### config.mk
export PLATFORM = ihp-sg13g2
export DESIGN_NAME = uart_byte_rx_flat
export DESIGN_NICKNAME = d
export VERILOG_FILES = /design/src/rtl/uart_byte_rx_if.sv /design/src/rtl/uart_byte_rx.sv /design/src/flat_wrapper.sv
export SDC_FILE = /design/constraint.sdc
export NUM_CORES = 1
export LEC_CHECK = 0
export BUFFER_PORTS_ARGS = -buffer_cell sg13g2_buf_4
export CORE_MARGIN = 18
export CORE_UTILIZATION = 35
export DETAILED_ROUTE_END_ITERATION = 12
export HOLD_SLACK_MARGIN = 0.06
export PLACE_DENSITY = 0.57
export SETUP_SLACK_MARGIN = 0.15
export SYNTH_ARGS = -nofsm -noshare
export SYNTH_HDL_FRONTEND = slang
export SYNTH_SLANG_ARGS = --single-unit
### constraint.sdc
create_clock -name clk -period 1.7 [get_ports clk]
set_input_delay 0.255 -clock clk [delete_from_list [all_inputs] [get_ports clk]]
set_output_delay 0.255 -clock clk [all_outputs]
set_load 0.01 [all_outputs]
### src/rtl/uart_byte_rx_if.sv
// Receive-side UART bundle: serial line and baud select in, byte and status strobes out.
// The master drives the line (host or transmitter model); the slave is the receiver.
interface uart_byte_rx_if;
  logic       rx;
  logic [2:0] set_baud;
  logic [7:0] data_byte;
  logic       rx_done;
  logic       frame_err;
  logic       uart_state;

  modport master (
    output rx,
    output set_baud,
    input  data_byte,
    input  rx_done,
    input  frame_err,
    input  uart_state
  );

  modport slave (
    input  rx,
    input  set_baud,
    output data_byte,
    output rx_done,
    output frame_err,
    output uart_state
  );
endinterface

### src/rtl/uart_byte_rx.sv
// 8N1 UART receiver with 16x oversampling, 3-sample majority vote per bit,
// false-start rejection and framing-error strobe.
module uart_byte_rx #(
  parameter int unsigned CLK_FREQ = 50_000_000
) (
  input  logic          clk,
  input  logic          rst,
  uart_byte_rx_if.slave bus
);

  localparam int unsigned DIV_9600   = CLK_FREQ / (9600 * 16);
  localparam int unsigned DIV_19200  = CLK_FREQ / (19200 * 16);
  localparam int unsigned DIV_38400  = CLK_FREQ / (38400 * 16);
  localparam int unsigned DIV_57600  = CLK_FREQ / (57600 * 16);
  localparam int unsigned DIV_115200 = CLK_FREQ / (115200 * 16);
  localparam int unsigned DIV_W      = $clog2(DIV_9600 + 1);

  typedef enum logic [1:0] {
    S_IDLE,
    S_START,
    S_DATA,
    S_STOP
  } state_t;

  state_t state, state_nxt;

  logic             rx_s1, rx_s2, rx_d;
  logic             rx_fall;
  logic [2:0]       baud_q;
  logic [DIV_W-1:0] div_cnt;
  logic [DIV_W-1:0] div_max;
  logic [3:0]       tick_idx;
  logic [3:0]       idx_nxt;
  logic             tick;
  logic             hit6, hit7, hit8, hit9, hit15;
  logic [1:0]       samp;
  logic             vote;
  logic [7:0]       shreg;
  logic [2:0]       bit_cnt;
  logic             stop_ok;
  logic             done_nxt, ferr_nxt, load_byte;
  logic [7:0]       data_byte_q;
  logic             rx_done_q, frame_err_q, uart_state_q;

  function automatic logic [DIV_W-1:0] div_max_of(input logic [2:0] sel);
    case (sel)
      3'd0:    div_max_of = DIV_W'(DIV_9600 - 1);
      3'd1:    div_max_of = DIV_W'(DIV_19200 - 1);
      3'd2:    div_max_of = DIV_W'(DIV_38400 - 1);
      3'd3:    div_max_of = DIV_W'(DIV_57600 - 1);
      default: div_max_of = DIV_W'(DIV_115200 - 1);
    endcase
  endfunction

  // NOTE: sync flops reset to the idle-high line level so reset release never fakes a start edge.
  always_ff @(posedge clk or posedge rst) begin
    if (rst) begin
      rx_s1 <= 1'b1;
      rx_s2 <= 1'b1;
      rx_d  <= 1'b1;
    end else begin
      rx_s1 <= bus.rx;
      rx_s2 <= rx_s1;
      rx_d  <= rx_s2;
    end
  end

  assign rx_fall = rx_d & ~rx_s2;
  assign div_max = div_max_of(baud_q);

  // "Index k" events fire on the tick that advances tick_idx to k, so index 0 is start detect.
  assign tick    = (state != S_IDLE) && (div_cnt == div_max);
  assign idx_nxt = tick_idx + 4'd1;
  assign hit6    = tick && (idx_nxt == 4'd6);
  assign hit7    = tick && (idx_nxt == 4'd7);
  assign hit8    = tick && (idx_nxt == 4'd8);
  assign hit9    = tick && (idx_nxt == 4'd9);
  assign hit15   = tick && (idx_nxt == 4'd15);

  // Third sample is the live line value on the index-8 tick.
  assign vote = (samp[0] & samp[1]) | (samp[0] & rx_s2) | (samp[1] & rx_s2);

  // NOTE: sequential state uses non-blocking assignments only, so every flop sees pre-edge values.
  always_ff @(posedge clk or posedge rst) begin
    if (rst) begin
      state <= S_IDLE;
    end else begin
      state <= state_nxt;
    end
  end

  // NOTE: every output of this block gets a default first, which rules out latches.
  always_comb begin
    state_nxt = state;
    done_nxt  = 1'b0;
    ferr_nxt  = 1'b0;
    load_byte = 1'b0;
    case (state)
      S_IDLE: begin
        if (rx_fall) state_nxt = S_START;
      end
      S_START: begin
        if (hit8 && vote)  state_nxt = S_IDLE;
        else if (hit15)    state_nxt = S_DATA;
      end
      S_DATA: begin
        if (hit15 && (bit_cnt == 3'd7)) state_nxt = S_STOP;
      end
      S_STOP: begin
        if (hit9) begin
          state_nxt = S_IDLE;
          if (stop_ok) begin
            done_nxt  = 1'b1;
            load_byte = 1'b1;
          end else begin
            ferr_nxt  = 1'b1;
          end
        end
      end
      default: state_nxt = S_IDLE;
    endcase
  end

  always_ff @(posedge clk or posedge rst) begin
    if (rst) begin
      baud_q   <= 3'd4;
      div_cnt  <= '0;
      tick_idx <= 4'd0;
    end else if ((state == S_IDLE) && rx_fall) begin
      baud_q   <= bus.set_baud;
      div_cnt  <= '0;
      tick_idx <= 4'd0;
    end else if (state != S_IDLE) begin
      if (tick) begin
        div_cnt  <= '0;
        tick_idx <= idx_nxt;
      end else begin
        div_cnt  <= div_cnt + DIV_W'(1);
      end
    end
  end

  always_ff @(posedge clk or posedge rst) begin
    if (rst) begin
      samp    <= 2'b11;
      shreg   <= 8'h00;
      bit_cnt <= 3'd0;
      stop_ok <= 1'b0;
    end else begin
      if (hit6) samp[0] <= rx_s2;
      if (hit7) samp[1] <= rx_s2;
      if ((state == S_DATA) && hit8) shreg <= {vote, shreg[7:1]};
      if ((state == S_STOP) && hit8) stop_ok <= vote;
      if (state == S_START) begin
        bit_cnt <= 3'd0;
      end else if ((state == S_DATA) && hit15) begin
        bit_cnt <= bit_cnt + 3'd1;
      end
    end
  end

  always_ff @(posedge clk or posedge rst) begin
    if (rst) begin
      data_byte_q  <= 8'h00;
      rx_done_q    <= 1'b0;
      frame_err_q  <= 1'b0;
      uart_state_q <= 1'b0;
    end else begin
      if (load_byte) data_byte_q <= shreg;
      rx_done_q    <= done_nxt;
      frame_err_q  <= ferr_nxt;
      uart_state_q <= (state_nxt != S_IDLE);
    end
  end

  assign bus.data_byte  = data_byte_q;
  assign bus.rx_done    = rx_done_q;
  assign bus.frame_err  = frame_err_q;
  assign bus.uart_state = uart_state_q;

endmodule

### src/flat_wrapper.sv
// flat-port wrapper written by rule: the top's interface ports become plain ports
module uart_byte_rx_flat 
#(
  parameter int unsigned CLK_FREQ = 50_000_000
)
  (clk, rst, bus_rx, bus_set_baud, bus_data_byte, bus_rx_done, bus_frame_err, bus_uart_state);
  uart_byte_rx_if bus_i ();
  input  logic clk;
  input  logic rst;
  input wire logic [$bits(bus_i.rx)-1:0] bus_rx;
  input wire logic [$bits(bus_i.set_baud)-1:0] bus_set_baud;
  output wire logic [$bits(bus_i.data_byte)-1:0] bus_data_byte;
  output wire logic [$bits(bus_i.rx_done)-1:0] bus_rx_done;
  output wire logic [$bits(bus_i.frame_err)-1:0] bus_frame_err;
  output wire logic [$bits(bus_i.uart_state)-1:0] bus_uart_state;
  assign bus_i.rx = bus_rx;
  assign bus_i.set_baud = bus_set_baud;
  assign bus_data_byte = bus_i.data_byte;
  assign bus_rx_done = bus_i.rx_done;
  assign bus_frame_err = bus_i.frame_err;
  assign bus_uart_state = bus_i.uart_state;
  uart_byte_rx #(.CLK_FREQ(CLK_FREQ)) u_core (.clk(clk), .rst(rst), .bus(bus_i));
endmodule
# Word-level counts from Yosys, hierarchy flattened
# Cells that the tools add are included.
dict set report classes {
  div 0
  eq_ne 13
  bitwise_logic 7
  n_mux 21
  mul 0
  shifts 0
  magnitude_cmp 0
  reduce_logical 20
  add_sub_neg 3
}
# op n
set ops {}
lappend ops {{$pmux W9 S4} 1}
lappend ops {{$mux W9} 3}
lappend ops {{$eq A4 B4 Y1 const B} 3}
lappend ops {{$logic_and A1 B1 Y1} 12}
lappend ops {{$mux W4} 3}
lappend ops {{$mux W2} 5}
lappend ops {{$reduce_bool A2 Y1} 5}
lappend ops {{$add A9 B1 Y9 const B} 1}
lappend ops {{$eq A9 B9 Y1} 1}
lappend ops {{$eq A4 B3 Y1 const B} 2}
lappend ops {{$pmux W2 S4} 1}
lappend ops {{$eq A3 B2 Y1 const B} 2}
lappend ops {{$mux W1} 6}
lappend ops {{$mux W3} 2}
lappend ops {{$add A4 B1 Y4 const B} 1}
lappend ops {{$and A1 B1 Y1} 4}
lappend ops {{$eq A2 B2 Y1 const B} 2}
lappend ops {{$add A3 B1 Y3 const B} 1}
lappend ops {{$eq A3 B1 Y1 const B} 1}
lappend ops {{$eq A3 B3 Y1 const B} 1}
lappend ops {{$logic_not A3 Y1} 1}
lappend ops {{$eq A2 B1 Y1 const B} 1}
lappend ops {{$logic_not A2 Y1} 1}
lappend ops {{$or A1 B1 Y1} 2}
lappend ops {{other kinds (2)} 2}
dict set report word_totals {
  word_cells 80
  output_inout_bits 11
  ram_bits 0
  mem_bits_ro 0
  regBits 46
  latch_bits 0
  mem_count 0
}

# Longest topological paths before layout
# Gate-level depths: netlist of the first run.
dict set report logic_depth {
  ltp_word 9
  ltp_mapped 8
}

# Worst setup path after synthesis of the first run
# Ideal clock, no wire load.
dict set report synth_timing {
  path_type {register to register}
  from {register u_core.baud_q[1]}
  to {register u_core.shreg[7]}
  path_buffers 1
  slack_ns 0.309
  required_time_ns 1.578
  setup_ns 0.122
  synth_period_minus_slack_ns 1.391
  path_stages_with_launch 8
  arrival_time_ns 1.269
  cell_sequence {dfrbpq_1 -> xor2_1 -> nand4_1 -> a22oi_1 -> nand3_1 -> buf_4 -> nor3_2 -> mux2_1}
}
dict set report synth_between {
  elab_chain_cells 6
  word_cells_on_any_way 9
  classes_between {eq/ne: 4; mux: 1; reduce/logical: 4}
}
# element line_no
set synth_rtl {}
lappend synth_rtl {{start: declaration} uart_byte_rx.sv:29} ;# logic [2:0] baud_q;
lappend synth_rtl {{start signal: assignment} uart_byte_rx.sv:130} ;# baud_q <= bus.set_baud;
lappend synth_rtl {{$eq A3 B2 Y1 (tied with other cells)} uart_byte_rx.sv:46} ;# case (sel)
lappend synth_rtl {{$pmux W9 S4 *} uart_byte_rx.sv:46}
lappend synth_rtl {{$eq A9 B9 Y1 *} uart_byte_rx.sv:72} ;# assign tick = (state != S_IDLE) && (div_cnt == div_max);
lappend synth_rtl {{$logic_and A1 B1 Y1 *} uart_byte_rx.sv:72}
lappend synth_rtl {{$logic_and A1 B1 Y1 *} uart_byte_rx.sv:76} ;# assign hit8 = tick && (idx_nxt == 4'd8);
lappend synth_rtl {{$logic_and A1 B1 Y1 *} uart_byte_rx.sv:152} ;# if ((state == S_DATA) && hit8) shreg <= {vote, shreg[7:1]};
lappend synth_rtl {{end signal: assignment} uart_byte_rx.sv:152}
lappend synth_rtl {{end: declaration} uart_byte_rx.sv:38} ;# logic [7:0] shreg;
# Every way passes the cells marked *; elsewhere a longest branch is shown, timed or not.
# A chain may end at the register's enable or synchronous reset.

# Worst setup path after layout of the first run
dict set report layout_timing {
  from {register u_core.baud_q[2]}
  to {register u_core.samp[1]}
}
dict set report layout_between {
  elab_chain_cells 5
  word_cells_on_any_way 8
  classes_between {eq/ne: 4; mux: 1; reduce/logical: 3}
}
# element line_no
set layout_rtl {}
lappend layout_rtl {{$eq A3 B2 Y1 (tied with other cells)} uart_byte_rx.sv:46}
lappend layout_rtl {{$pmux W9 S4 *} uart_byte_rx.sv:46}
lappend layout_rtl {{$eq A9 B9 Y1 *} uart_byte_rx.sv:72}
lappend layout_rtl {{$logic_and A1 B1 Y1 *} uart_byte_rx.sv:72}
lappend layout_rtl {{$logic_and A1 B1 Y1 *} uart_byte_rx.sv:75} ;# assign hit7 = tick && (idx_nxt == 4'd7);
lappend layout_rtl {{end signal: assignment} uart_byte_rx.sv:151} ;# if (hit7) samp[1] <= rx_s2;
lappend layout_rtl {{end: declaration} uart_byte_rx.sv:36} ;# logic [1:0] samp;
# Marks and branches as above.

==> reports/qor.csv, run 1 <==
metric;value;unit
firstDrtPassIters;4;
outcome;finished, final reports clean;
yosysMostFrequentCell;dfrbpq_1;
synth.avg_cell_area;20.0;um2
grt_max_degree;9;
grtUsageTotal;4.32;%
routabilityCongestion;0.458;
num-nets-final;243;
finalSetupViolCount;0;
dieArea;0.0200;mm2
drt_iter0_drc;90;
rsz0062_at_grt;no;
power.leakage;415;nW
area_delta_synth_final;12.7;%
hold_violations;0;
reg2reg_slack;0.27;ns
synthTopCellsByArea;dfrbpq_1 58%, mux2_1 9.8%, xor2_1 3.4%;
die_h;141;um
vdd_ir_drop_max;3480;uV
synthesis.nets;201;
n_antenna_cell;0;
ys_warn_count;1;
ys_seq_elements;46;
tightest_slew;0.263;ns
port_buffers;16;
required;1.82;ns
antenna_found_initial;0;
slew_viol_final;0;
fin_skew;0.00586;ns
dp_hpwl;4.18;mm
grt_pass1_wl;9.56;mm
maxCapViolCount;0;
fin_util;40.9;%
synth_area;0.00389;mm2
drc;0;
root_buffer;buf_4;
final_antenna_net_count;0;
vias_per_cell;6.25;
p_per_area;557;mW/mm2
dr_total_vias;1482;
wire_per_inst;24.0;um
clkLatencyLatePin;0.24;ns
n_fill_cell;665;
clock.fmax;698;MHz
whs;0.138;ns
cts_tree;done;
drv_fanout;0;
path_class;reg -> reg;
post-route-period-util;84.3;%
synth_commonest_cells;46 x dfrbpq_1, 21 x mux2_1, 17 x nor2_1;
ys.flop_type;dfrbpq_1;
grt_pass1_vias;1578;
register_area;0.00226;mm2
core_area;0.0107;mm2
synthCells;195;
period_needed;1.43;ns
start_util;36.3;%
clk_pin_slew;0.05;ns
crit_fanout;7;
start_kind;flop;
crit_arrival;1.55;ns
cts_buffer_depth;2;
crit_path_end_kind;flop;
cts.sink_count;46;
overflow;0;
synth_top_area_share;57.9;%
tapcell.inserted;0;
pin_count;17;
multiInputGateArea;0.00154;mm2
setup_tns;0;ns
cts.htree.levels;3;
hold_class;in -> reg;
relSlewSlack;89.5;%
drive_gt1_share;14.8;%
ys_types;31;
synth.largest_area_cell;dfrbpq_1;
die_width;141;um
wirelength;5.70;mm
rows;27;
cts_made_buffers;9;
cts_hold_buf;0;
synth_seq_area_share;57.9;%
[layout make-up]
class | instances | area share (%)
repair buffers | 36 | 9.09
clock buffers | 9 | 2.98
clock inverters | 2 | 0.248
multi-input cells | 134 | 35.1
flip-flops and latches | 46 | 51.4
inverters | 10 | 1.24
[routing by layer]
layer   wire (um)  global-route usage (%)  share of wire, %  up-vias
Metal2       2870                    10.4                50      664
Metal4         91                       0               1.6        0
Metal1          -                       -                 -      801
Metal3       2730                    7.26                48       17
Metal5          0                       0                 0        -
[logic make-up (layout without fill, tap and decap cells)]
family          after synthesis  after routing  share of synthesized area [%]
compound gates               23             23                           5.73
simple gates                 75             75                           18.0
buf+inv                      15             57                           2.98
mux                          21             21                           9.79
xor+xnor                     15             15                           5.59
flops                        46             46                           57.9
[critical path: stages (launching register included)]
cell,delay (ns)
dfrbpq_1,0.25
and2_1,0.13
nand4_1,0.12
a22oi_1,0.17
nand3_1,0.11
buf_2,0.11
buf_1,0.08
nor4_1,0.16
mux2_1,0.20
[registers in the layout (all words and copies together) (netlist names)]
name and cells:
u_core.bus.frame_err 1, u_core.shreg 8, u_core.bit_cnt 3, u_core.stop_ok 1, u_core.tick_idx 4, u_core.bus.uart_state 1, u_core.rx_s1 1, u_core.rx_s2 1
u_core.bus.data_byte 8, u_core.rx_d 1, u_core.samp 2, u_core.bus.rx_done 1, u_core.div_cnt 9, u_core.baud_q 3, u_core.state 2
[layout by cell type, fill, tap and decap left out, drive strengths merged]
cell,instances
a21o,2
a21oi,6
a221oi,1
a22oi,1
and2,4
and3,1
and4,2
buf,45
dfrbpq,46
inv,12
mux2,21
nand2,13
nand2b,4
nand3,10
nand3b,1
nand4,6
nor2,18
nor2b,3
nor3,5
nor4,2
o21ai,13
or3,2
or4,4
xnor2,6
xor2,9
[power by group]
part / switching, mW / internal [mW]
registers: 0.0917 / 1.61
clock network: 0.230 / 0.198
logic: 0.165 / 0.154
[final timing paths]
path | from | to | cells after the start
worst max register to register | u_core.baud_q[2] | u_core.samp[1] | 8
worst min register to register | u_core.rx_s1 | u_core.rx_s2 | 0
max in group asynchronous | rst | u_core.baud_q[2] | 4
min in group asynchronous | rst | u_core.shreg[5] | 2
worst min-delay path | bus_rx | u_core.rx_s1 | 2
worst max-delay path | u_core.baud_q[2] | u_core.samp[1] | 8
[stage by stage]
stage / area, um2 / cells / power, mW / setup slack, ns
6_report: 4390 / 237 / 2.45 / 0.267
5_1_grt: 4390 / 237 / 2.56 / 0.146
4_1_cts: 4360 / 236 / 2.46 / 0.163
3_5_place_dp: 4210 / 224 / 2.03 / 0.166
3_3_place_gp: 4210 / 224 / 2.02 / 0.207
2_1_floorplan: 3890 / 195 / 1.94 / 0.309
[what timing repair did]
| action | 4_1_cts | 5_1_grt |
|---|---|---|
| setup buffers | 1 | 1 |
| gates resized for setup | 0 | 3 |
| endpoints found under the setup margin | 1 | 22 |
| pin swaps | 1 | 2 |
Power figures use the tool's default switching activity.
==> run 2, diff against run 1 <==
- PLACE_DENSITY: 0.57 -> 0.59
- clock period: 1.7 -> 1.3 ns (I/O delays scaled with it)
==> reports/qor.csv, run 2 (same netlist as run 1, synthesis figures left out) <==
metric;value;unit
reg2reg_slack;-0.04;ns
cts.sink_count;46;
path_class;reg -> reg;
setup_ws;-0.0413;ns
power.leakage;390;nW
rsz0062_at_grt;yes;
dr_total_vias;1607;
final_antenna_net_count;0;
multiInputGateArea;0.00159;mm2
totalPowerFinal;3.45;mW
area_delta_synth_final;25.1;%
violations;setup timing;
cts_tree;done;
root_buffer;buf_4;
largest_register_ffs;9;
drive_gt1_share;22.5;%
required;1.42;ns
critPathSlowestCell;dfrbpq_2;
grt_pass1_wl;9.99;mm
cts_made_buffers;9;
r2r-start;u_core.baud_q[2];
timing.rr.end;u_core.samp[1];
crit_chain;and2_1 -> or4_1 -> a22oi_1 -> buf_2 -> nand3_1 -> buf_4 -> buf_2 -> nor4_2 -> mux2_1;
placed_cell_area;0.00446;mm2
drv_fanout;0;
register_area;0.00226;mm2
overflow;0;
n_antenna_cell;0;
start_util;36.3;%
post-route-period-util;103;%
clkLatencyLatePin;0.23;ns
n_fill_cell;647;
dieArea;0.0200;mm2
p_per_area;708;mW/mm2
path_depth;9;
slew_viol_final;0;
drt_iter0_drc;123;
slowest_delay;0.21;ns
num-nets-final;281;
die_h;141;um
port_buffers;16;
tightest_slew;0.263;ns
cp-startpoint;u_core.baud_q[2];
crit_path_end_kind;flop;
wire_per_inst;21.5;um
whs;0.103;ns
dp_hpwl;4.34;mm
postLayoutCellArea;0.00487;mm2
crit_arrival;1.46;ns
routabilityCongestion;0.456;
vias_per_cell;5.74;
outcome;finished, violations left;
endpoint;u_core.samp[1];
path_buf_inv;3;
period_needed;1.34;ns
hold_class;in -> reg;
pin_count;17;
start_kind;flop;
hold_violations;0;
clock.fmax;746;MHz
final_common_cell;buf_1;
worst_path_most_repeated_cell;buf_2;
layout_common_cells;48 x buf_1, 41 x dfrbpq_1, 26 x buf_4;
fin_skew;0.00833;ns
core_area;0.0107;mm2
die_width;141;um
finalSetupViolCount;20;
wirelength;6.03;mm
grt_max_degree;9;
cts_buffer_depth;2;
vdd_ir_drop_max;8740;uV
path_delay_family;simple AND/OR/NAND/NOR gates;
drc;0;
cts.htree.levels;3;
tapcell.inserted;0;
firstDrtPassIters;4;
grtUsageTotal;4.53;%
antenna_found_initial;0;
grt_pass1_vias;1644;
rows;27;
top_register;u_core.div_cnt;
maxCapViolCount;0;
relSlewSlack;89.5;%
clk_pin_slew;0.05;ns
r2r.worst_path.cells;9;
crit_fanout;5;
-- run 2: how the worst min path moves through the flow --
| stage | from | end | slack [ns] | depth (start not counted) |
|---|---|---|---|---|
| after floorplan | u_core.rx_s1 | u_core.rx_s2 | 0.18 | 0 |
| after global placement | u_core.rx_s1 | u_core.rx_s2 | 0.18 | 0 |
| after detailed placement | u_core.rx_s1 | u_core.rx_s2 | 0.19 | 0 |
| after CTS | bus_rx | u_core.rx_s1 | 0.06 | 2 |
| after global routing | bus_set_baud[2] | u_core.baud_q[2] | 0.07 | 2 |
| final | bus_set_baud[2] | u_core.baud_q[2] | 0.10 | 2 |
-- run 2: power breakdown --
group	internal [mW]	switching (mW)
logic	0.332	0.308
registers	2.11	0.0766
clock network	0.302	0.318
total	2.75	0.703
-- run 2: through the flow --
step                      util, %  setup TNS [ns]  cells  worst slack (ns)
after floorplan                 -          -0.255    195           -0.0265
final                        45.4          -0.521    280           -0.0413
after global routing         45.4           -3.73    280            -0.162
after global placement       41.6          -0.220    251           -0.0322
after detailed placement     41.6          -0.353    251           -0.0494
after CTS                    44.9          -0.691    276           -0.0407
-- run 2: layout make-up --
type | instances | area share, %
flip-flops and latches | 46 | 46.5
multi-input cells | 134 | 32.7
clock inverters | 2 | 0.224
clock buffers | 14 | 3.43
inverters | 10 | 1.15
repair buffers | 74 | 16.0
-- run 2: layer usage --
metal / vias up / wire length (um) / part of all wire [%] / GRT usage (%)
Metal1: 880 / - / - / -
Metal2: 703 / 3290 / 55 / 11.8
Metal3: 24 / 2640 / 44 / 6.87
Metal4: 0 / 96 / 1.6 / 0
Metal5: - / 0 / 0 / 0
-- run 2: repair_timing --
action | CTS | global route
hold buffers | 0 | 1
hold endpoints to repair | 0 | 1
setup buffers | 9 | 3
gates cloned | 0 | 0
pin swaps | 21 | 8
endpoints found under the setup margin | 40 | 40
gates resized for setup | 16 | 6
